===== config.mk =====
export PLATFORM = ihp-sg13g2
export DESIGN_NAME = clk_div_prog
export DESIGN_NICKNAME = d
export VERILOG_FILES = /design/src/rtl/clk_div_pkg.sv /design/src/rtl/clk_div_chan.sv /design/src/rtl/clk_div_prog.sv
export SDC_FILE = /design/constraint.sdc
export NUM_CORES = 1
export LEC_CHECK = 0
export BUFFER_PORTS_ARGS = -buffer_cell sg13g2_buf_2
export CAP_MARGIN = 10
export CORE_UTILIZATION = 35
export DETAILED_ROUTE_END_ITERATION = 12
export GPL_ROUTABILITY_DRIVEN = 0
export REMOVE_ABC_BUFFERS = 1
export SYNTH_ARGS = -nofsm -noshare
export SYNTH_HDL_FRONTEND = slang
export SYNTH_SLANG_ARGS = --single-unit

===== constraint.sdc =====
create_clock -name clk -period 2.2 [get_ports clk]
set_input_delay 0 -clock clk [delete_from_list [all_inputs] [get_ports clk]]
set_output_delay 0 -clock clk [all_outputs]
set_load 0.01 [all_outputs]

===== src/rtl/clk_div_pkg.sv =====
// Shared constants for the programmable clock divider.
package clk_div_pkg;

   localparam int unsigned CNT_W_DEF     = 8;
   localparam int unsigned DIV_MIN       = 2;
   localparam int unsigned DIV_GB_NORMAL = 24;
   localparam int unsigned DIV_GB_DOUBLE = 12;

endpackage


===== src/rtl/clk_div_chan.sv =====
// One divider channel: period counter, active/pending divisor and the registered
// clk_out / clk_en / div_ack outputs.
module clk_div_chan
   import clk_div_pkg::*;
#(
   parameter int unsigned CNT_W     = CNT_W_DEF,
   parameter int unsigned DIV_RESET = DIV_GB_NORMAL
) (
   input  logic             clk,
   input  logic             rst_n,
   input  logic             i_enable,
   input  logic             i_sync,
   input  logic [CNT_W-1:0] i_div_val,
   input  logic             i_div_load,
   output logic             o_div_ack,
   output logic             o_clk_out,
   output logic             o_clk_en
);

   logic [CNT_W-1:0] r_cnt;
   logic [CNT_W-1:0] r_div_cur;
   logic [CNT_W-1:0] r_pend;
   logic             r_pend_vld;
   logic             r_clk_out;
   logic             r_clk_en;
   logic             r_div_ack;

   logic [CNT_W-1:0] w_cnt_nxt;
   logic [CNT_W-1:0] w_div_nxt;
   logic [CNT_W-1:0] w_pend_nxt;
   logic [CNT_W-1:0] w_load_val;
   logic             w_pend_vld_nxt;
   logic             w_out_nxt;
   logic             w_en_nxt;
   logic             w_ack_nxt;
   logic             w_wrap;
   logic             w_bound;

   // Next-state: a pending divisor is only promoted at a period boundary (wrap or sync).
   always_comb begin
      w_cnt_nxt      = r_cnt;
      w_div_nxt      = r_div_cur;
      w_pend_nxt     = r_pend;
      w_pend_vld_nxt = r_pend_vld;
      w_out_nxt      = r_clk_out;
      w_en_nxt       = 1'b0;
      w_ack_nxt      = 1'b0;
      w_load_val     = (i_div_val < CNT_W'(DIV_MIN)) ? CNT_W'(DIV_MIN) : i_div_val;
      w_wrap         = (r_cnt == (r_div_cur - CNT_W'(1)));
      w_bound        = i_sync | (i_enable & w_wrap);

      if (w_bound && r_pend_vld) begin
         w_div_nxt      = r_pend;
         w_pend_vld_nxt = 1'b0;
         w_ack_nxt      = 1'b1;
      end

      // A load coinciding with a boundary becomes pending for the next one.
      if (i_div_load) begin
         w_pend_nxt     = w_load_val;
         w_pend_vld_nxt = 1'b1;
      end

      if (i_sync) begin
         w_cnt_nxt = '0;
         w_out_nxt = 1'b1;
         w_en_nxt  = i_enable;
      end else if (i_enable) begin
         w_cnt_nxt = w_wrap ? '0 : (r_cnt + CNT_W'(1));
         w_out_nxt = (w_cnt_nxt < (w_div_nxt >> 1));
         w_en_nxt  = (w_cnt_nxt == '0);
      end
   end

   always_ff @(posedge clk or negedge rst_n) begin
      if (!rst_n) begin
         r_cnt      <= '0;
         r_div_cur  <= CNT_W'(DIV_RESET);
         r_pend     <= CNT_W'(DIV_MIN);
         r_pend_vld <= 1'b0;
         r_clk_out  <= 1'b0;
         r_clk_en   <= 1'b0;
         r_div_ack  <= 1'b0;
      end else begin
         r_cnt      <= w_cnt_nxt;
         r_div_cur  <= w_div_nxt;
         r_pend     <= w_pend_nxt;
         r_pend_vld <= w_pend_vld_nxt;
         r_clk_out  <= w_out_nxt;
         r_clk_en   <= w_en_nxt;
         r_div_ack  <= w_ack_nxt;
      end
   end

   assign o_div_ack = r_div_ack;
   assign o_clk_out = r_clk_out;
   assign o_clk_en  = r_clk_en;

endmodule


===== src/rtl/clk_div_prog.sv =====
// NUM_CH independent programmable clock dividers sharing enable, sync and reset.
// Channel 0 is the CPU clock; the rest feed APU, timer and serial.
module clk_div_prog
   import clk_div_pkg::*;
#(
   parameter int unsigned NUM_CH    = 2,
   parameter int unsigned CNT_W     = CNT_W_DEF,
   parameter int unsigned DIV_RESET = DIV_GB_NORMAL
) (
   input  logic                    clk,
   input  logic                    rst_n,
   input  logic                    enable,
   input  logic                    sync,
   input  logic [NUM_CH*CNT_W-1:0] div_val,
   input  logic [NUM_CH-1:0]       div_load,
   output logic [NUM_CH-1:0]       div_ack,
   output logic [NUM_CH-1:0]       clk_out,
   output logic [NUM_CH-1:0]       clk_en
);

   for (genvar g = 0; g < NUM_CH; g++) begin : g_ch
      clk_div_chan #(
         .CNT_W     (CNT_W),
         .DIV_RESET (DIV_RESET)
      ) u_chan (
         .clk        (clk),
         .rst_n      (rst_n),
         .i_enable   (enable),
         .i_sync     (sync),
         .i_div_val  (div_val[g*CNT_W +: CNT_W]),
         .i_div_load (div_load[g]),
         .o_div_ack  (div_ack[g]),
         .o_clk_out  (clk_out[g]),
         .o_clk_en   (clk_en[g])
      );
   end

endmodule


==> results of run 1 <==
-- cell families (layout without fill, tap and decap cells) --
group                     Yosys count  after routing  share of synthesized area
and+or+nand+nor                   172            172                      0.226
AOI/OAI and AO/OA                  99             99                      0.152
buffers and inverters              77            111                      0.107
DFF                                56             56                      0.405
muxes                              28             28                     0.0765
xor gates and xnor gates           16             16                     0.0342
-- repair_timing --
item,4_1_cts,5_1_grt
hold endpoints to repair,6,0
gates resized for setup,0,1
hold buffers,6,0
setup endpoints to repair,0,1
setup buffers,0,4
-- synthesized netlist by cell type (2+ instances only) --
library cell	number	area, um^2
a21o_1	8	102
a21oi_1	23	209
a221oi_1	12	174
a22oi_1	21	228
and2_1	16	145
and3_1	9	114
buf_1	24	174
buf_2	8	72.6
buf_4	3	43.5
buf_8	9	212
dfrbpq_1	56	2740
inv_1	31	169
mux2_1	22	399
mux2_2	6	120
nand2_1	33	240
nand2b_1	8	72.6
nand3_1	7	63.5
nand3b_1	2	25.4
nand4_1	6	65.3
nor2_1	43	312
nor2b_1	12	109
nor3_1	15	136
nor4_1	5	54.4
o21ai_1	35	318
or2_1	3	27.2
or2_2	3	32.7
or3_1	4	50.8
or4_1	2	29.0
xnor2_1	11	160
xor2_1	5	72.6
-- worst max-delay path, stage by stage (launching register included) --
cell	delay, ns
dfrbpq_1	0.24
or3_1	0.18
a21o_1	0.12
a221oi_1	0.28
nand4_1	0.20
buf_2	0.13
a221oi_1	0.16
buf_2	0.15
nor2_1	0.05
a221oi_1	0.15
nor4_1	0.07
a21o_1	0.11
a22oi_1	0.07
-- state kept, by name, indices dropped and copies added (netlist names) --
register and flops:
g_ch.u_chan.r_div_cur 16, g_ch.u_chan.o_div_ack 2, g_ch.u_chan.r_cnt 16, g_ch.u_chan.r_pend_vld 2, g_ch.u_chan.o_clk_en 2, g_ch.u_chan.o_clk_out 2
g_ch.u_chan.r_pend 16
-- per-stage QoR --
| step | power (W) | setup slack, ns | utilization | area, um^2 | std cells |
|---|---|---|---|---|---|
| CTS | 0.00252 | 0.0365 | 0.372 | 7030 | 478 |
| global route | 0.00262 | 0.0622 | 0.374 | 7070 | 482 |
| floorplan | 0.00182 | 0.250 | - | 6230 | 403 |
| global placement | 0.00194 | 0.201 | 0.356 | 6720 | 463 |
| detailed placement | 0.00196 | 0.0483 | 0.356 | 6720 | 463 |
| finish | 0.00251 | 0.139 | 0.374 | 7070 | 482 |
-- power breakdown --
part	internal [W]	total, W	switching, W
Sequential	0.00148	0.00155	0.0000666
Clock	0.000301	0.000550	0.000247
Combinational	0.000202	0.000417	0.000215
Total	0.00198	0.00251	0.000529
-- how the worst min path moves through the flow --
stage               cells after the start         from  slack (ns)                       end
finish                                  2  div_load[1]        0.01  g_ch[1].u_chan.r_pend[3]
global route                            2  div_val[10]       0.004  g_ch[1].u_chan.r_pend[2]
CTS                                     2  div_load[1]       0.001  g_ch[1].u_chan.r_pend[3]
detailed placement                      3   div_val[0]        0.17  g_ch[0].u_chan.r_pend[0]
global placement                        3   div_val[3]        0.17  g_ch[0].u_chan.r_pend[3]
floorplan                               1         sync        0.05   g_ch[0].u_chan.r_cnt[0]
-- layout make-up --
type,count,area share
Multi-Input combinational cell,315,0.469
Sequential cell,56,0.388
Timing Repair Buffer,70,0.0875
Clock buffer,9,0.0300
Inverter,32,0.0249
-- metal layers --
layer / global-route usage / wire length [um] / vias up
Metal5: 0 / 0 / -
Metal4: 0.00254 / 446 / 0
Metal1: - / - / 1646
Metal3: 0.0798 / 5050 / 92
Metal2: 0.141 / 6490 / 1429
==> results.md, run 1 <==
* Headroom to the max-slew limit at 0.874
* Cells after synthesis at 448
* Die span in y at 174 um
* R2R Setup Slk at 0.14 ns
* Latest clock arrival within the worst-skew pair at 0.18 ns
* Clk sink count at 56
* Worst Setup SP: g_ch[1].u_chan.r_div_cur[1]
* Multi-input logic area at 0.00332 mm^2
* Register area at 0.00274 mm^2
* Area Growth Syn to Fin at 4.23%
* Pwr per Cell Area at 356 mW/mm^2
* Global route overflow at 0
* CP Class: flop to flop
* Port bufs at 27
* Syn Area/Cell at 15.1 um^2
* Max Cap Viol at 0
* Pins over their fanout limit at 0
* Core Area at 0.0189 mm^2
* Fin. Hold Viols at 0
* Post-synthesis cell type count at 36
* Drt first pass iters at 4
* Hold WS at 0.0139 ns
* Synth Register Bits at 56
* # nets final at 506
* Reg clk slew, reported paths at 0.03 ns
* Yosys warns at 1
* Wire length per cell at 24.9 um
* Post-Route WL at 12000 um
* Count of pins over their slew limit at 0
* # rows at 36
* Critical Path End: g_ch[1].u_chan.o_clk_out
* Num tapcells at 0
* Fill count at 1201
* Most frequent cells in the layout: dfrbpq_1, nor2_1, o21ai_1
* Final setup fails at 0
* Detail Route Antenna Nets at 0
* Setup_tns at 0 ns
* CTS root buf: buf_8
* Gr usage total at 0.0540
* First-pass GRT wire length at 19200 um
* Initial antenna violation count at 0
* Clk buf depth at 2
* Critical path peak fanout at 7
* Skew final at 0.00425 ns
* Die X at 174 um
* I/O Pins at 28
* RSZ-0062 raised after global routing: no
* Starting density of the core at 0.359
* CTS Buf Count at 9
* DR iter-0 viols at 176
* Leak Pwr at 772 nW
* Vias in the first global route at 3142
* CTS tree: built
* Commonest non-fill, non-tap cell in the layout: dfrbpq_1
* Worst hold path class: primary input to flop
* Final min period at 2.06 ns
* R2r worst-path depth at 12
* DR vias at 3167
* Crit path required time at 2.25 ns
* Most used DFF post-synth: dfrbpq_1
* Post-synthesis sequential area ratio at 0.405
* Crit Reg-Reg Endpoint: g_ch[1].u_chan.o_clk_out
* Die area at 0.0303 mm^2
* # DRC at 0
* CTS H-Tree Depth at 3
* Worst-Margin Slew at 0.317 ns
* Tcrit/Tclk final at 0.937
* DPL Wire Length at 9220 um
* Fmax at 485 MHz
* Number of diodes at 0
* Type of origin of the critical path: flop
* Post-Syn Area at 0.00678 mm^2
* Outcome: complete, no violations
* Reg2reg start: g_ch[1].u_chan.r_div_cur[1]
* Worst setup EP type: flop
* Share of cells above drive strength 1 at 0.112
* WP data arrival at 2.11 ns
* Number of vias per cell at 6.57
* Largest net degree at the start of global routing at 9
* Peak supply drop at 6.01 mV
Power figures use the tool's default switching activity.
==> inputs of run 2 (changes only) <==
--- a/config.mk
+++ b/config.mk
@@ -10,7 +10,6 @@
 export CORE_UTILIZATION = 35
 export DETAILED_ROUTE_END_ITERATION = 12
 export GPL_ROUTABILITY_DRIVEN = 0
-export REMOVE_ABC_BUFFERS = 1
 export SYNTH_ARGS = -nofsm -noshare
 export SYNTH_HDL_FRONTEND = slang
 export SYNTH_SLANG_ARGS = --single-unit
==> results.md, run 2 (synthesized netlist as in run 1, its figures left out) <==
* Critical path peak fanout at 7 (unchanged)
* Die area at 0.0303 mm^2 (unchanged)
* Headroom to the max-slew limit at 0.874 (about the same)
* First-pass GRT wire length at 19700 um (+2.3%)
* Worst path bufs/invs at 1 (-1)
* CP Class: flop to flop
* CTS root buf: buf_8
* Num tapcells at 0 (unchanged)
* Most frequent cells in the layout: dfrbpq_1, nor2_1, o21ai_1
* Kind of cell adding the most delay to the critical path: compound AO/OA/AOI/OAI gates
* Fmax at 482 MHz (-0.64%)
* Drt first pass iters at 4 (unchanged)
* Hold endpoint: g_ch[0].u_chan.r_cnt[0]
* Detail Route Antenna Nets at 0 (unchanged)
* Peak supply drop at 5.93 mV (-1.2%)
* Clk sink count at 56 (unchanged)
* Largest net degree at the start of global routing at 9 (unchanged)
* Fin. Hold Viols at 0 (unchanged)
* CTS tree: built
* DPL Wire Length at 9410 um (+2.0%)
* Post-Route WL at 11900 um (-0.44%)
* CTS H-Tree Depth at 3 (unchanged)
* Worst-Margin Slew at 0.316 ns (-0.000888 ns)
* Number of diodes at 0 (unchanged)
* Pwr Total at 0.00250 W (-0.65%)
* WP data arrival at 2.12 ns (about the same)
* Crit Reg-Reg Endpoint: g_ch[1].u_chan.o_clk_out
* DR iter-0 viols at 167 (-5.1%)
* Global route overflow at 0 (unchanged)
* Tcrit/Tclk final at 0.943 (+0.00599)
* Latest clock arrival within the worst-skew pair at 0.17 ns (about the same)
* Pwr per Cell Area at 353 mW/mm^2 (-0.65%)
* Reg clk slew, reported paths at 0.03 ns (about the same)
* Pre-CTS WS at 0.106 ns (+0.0574 ns)
* Port bufs at 27 (unchanged)
* Hold Path Depth at 2 (unchanged)
* Pins over their fanout limit at 0 (unchanged)
* DP Area at 0.00672 mm^2 (about the same)
* DR vias at 3171 (+0.13%)
* Syn Nets at 470
* Reg2reg start: g_ch[1].u_chan.r_div_cur[1]
* Leak Pwr at 765 nW (-0.92%)
* Gr usage total at 0.0548 (+0.000841)
* Share of cells above drive strength 1 at 0.112 (unchanged)
* Worst setup EP type: flop
* Biggest regs: g_ch.u_chan.r_cnt (16), g_ch.u_chan.r_div_cur (16), g_ch.u_chan.r_pend (16)
* Final instance area at 0.00707 mm^2 (unchanged)
* Hold Path Origin: sync
* Starting density of the core at 0.359 (unchanged)
* Max Cap Viol at 0 (unchanged)
* CTS Buf Count at 9 (unchanged)
* Count of pins over their slew limit at 0 (unchanged)
* Core Area at 0.0189 mm^2 (unchanged)
* Fin worst setup slack at 0.126 ns (-0.0132 ns)
* Die span in y at 174 um (unchanged)
* Commonest non-fill, non-tap cell in the layout: dfrbpq_1
* Initial antenna violation count at 0 (unchanged)
* Final min period at 2.07 ns (+0.0132 ns)
* Crit path required time at 2.25 ns (about the same)
* I/O Pins at 28 (unchanged)
* Number of vias per cell at 6.58 (+0.13%)
* Area Growth Syn to Fin at 4.23% (unchanged)
* Type of origin of the critical path: flop
* R2r worst-path depth at 11 (-1)
* Fill count at 1228 (+2.2%)
* R2R Setup Slk at 0.13 ns (about the same)
* Worst hold path class: primary input to flop
* Final Util at 0.374 (unchanged)
* # rows at 36 (unchanged)
* Wire length per cell at 24.8 um (-0.44%)
* # nets final at 506 (unchanged)
* CP Cell Sequence: xnor2_1 > mux2_2 > a221oi_1 > nand4_1 > nand2_2 > buf_2 > mux2_2 > o21ai_1 > a22oi_1 > o21ai_1 > a22oi_1
* Slowest cell on the critical path: nand4_1
* Final setup fails at 0 (unchanged)
* Die X at 174 um (unchanged)
* # DRC at 0 (unchanged)
* Skew final at 0.00336 ns (-0.000882 ns)
* Outcome: complete, no violations
* Clk buf depth at 2 (unchanged)
* Vias in the first global route at 3134 (-0.25%)
* Critical Path Max Stage Delay at 0.29 ns (about the same)
-- run 2: layer usage --
metal / vias up / global-route usage / share of wire / wire length (um)
Metal1: 1647 / - / - / -
Metal2: 1452 / 0.149 / 0.57 / 6760
Metal3: 72 / 0.0786 / 0.41 / 4890
Metal4: 0 / 0 / 0.024 / 288
Metal5: - / 0 / 0 / 0
-- run 2: worst max path at each step --
stage	startpoint	to	slack, ns	depth (start not counted)
3_5_place_dp	g_ch[1].u_chan.r_cnt[1]	g_ch[1].u_chan.o_clk_out	0.11	10
6_report	g_ch[1].u_chan.r_div_cur[1]	g_ch[1].u_chan.o_clk_out	0.13	11
3_3_place_gp	g_ch[1].u_chan.r_div_cur[1]	g_ch[1].u_chan.o_clk_out	0.18	10
4_1_cts	g_ch[1].u_chan.r_cnt[1]	g_ch[1].u_chan.o_clk_out	0.10	10
2_1_floorplan	g_ch[1].u_chan.r_div_cur[1]	g_ch[1].u_chan.o_clk_out	0.35	12
5_1_grt	g_ch[1].u_chan.r_cnt[1]	g_ch[1].u_chan.o_clk_out	-0.04	11
-- run 2: timing repair --
action | 4_1_cts | 5_1_grt
hold endpoints to repair | 6 | 0
setup buffers | 0 | 4
hold buffers | 6 | 0
gates resized for setup | 0 | 1
setup endpoints to repair | 0 | 1
-- run 2: worst reg2reg max path: stages, from the launching register on --
cell and delay (ns):
dfrbpq_1 0.26, xnor2_1 0.13, mux2_2 0.20, a221oi_1 0.15, nand4_1 0.29, nand2_2 0.19, buf_2 0.13, mux2_2 0.20
o21ai_1 0.11, a22oi_1 0.08, o21ai_1 0.12, a22oi_1 0.08
-- run 2: final cells by class --
class                   instances  area [um^2]  area share
inverters                      32          176      0.0249
clock buffers                   9          212      0.0300
repair buffers                 70          619      0.0875
multi-input cells             315         3320       0.469
flip-flops and latches         56         2740       0.388
-- run 2: power breakdown --
| group | internal [W] | switching (W) | total, W |
|---|---|---|---|
| sequential | 0.00148 | 0.0000673 | 0.00155 |
| clock | 0.000301 | 0.000238 | 0.000540 |
| combinational | 0.000201 | 0.000208 | 0.000409 |
| total | 0.00198 | 0.000514 | 0.00250 |
-- run 2: through the flow --
step / hold slack (ns) / cells / TNS, ns
after floorplan: 0.0956 / 448 / 0
after global placement: 0.167 / 463 / 0
after detailed placement: 0.173 / 463 / 0
after CTS: 0.00313 / 478 / 0
after global routing: 0.00819 / 482 / -0.0443
final: 0.0143 / 482 / 0
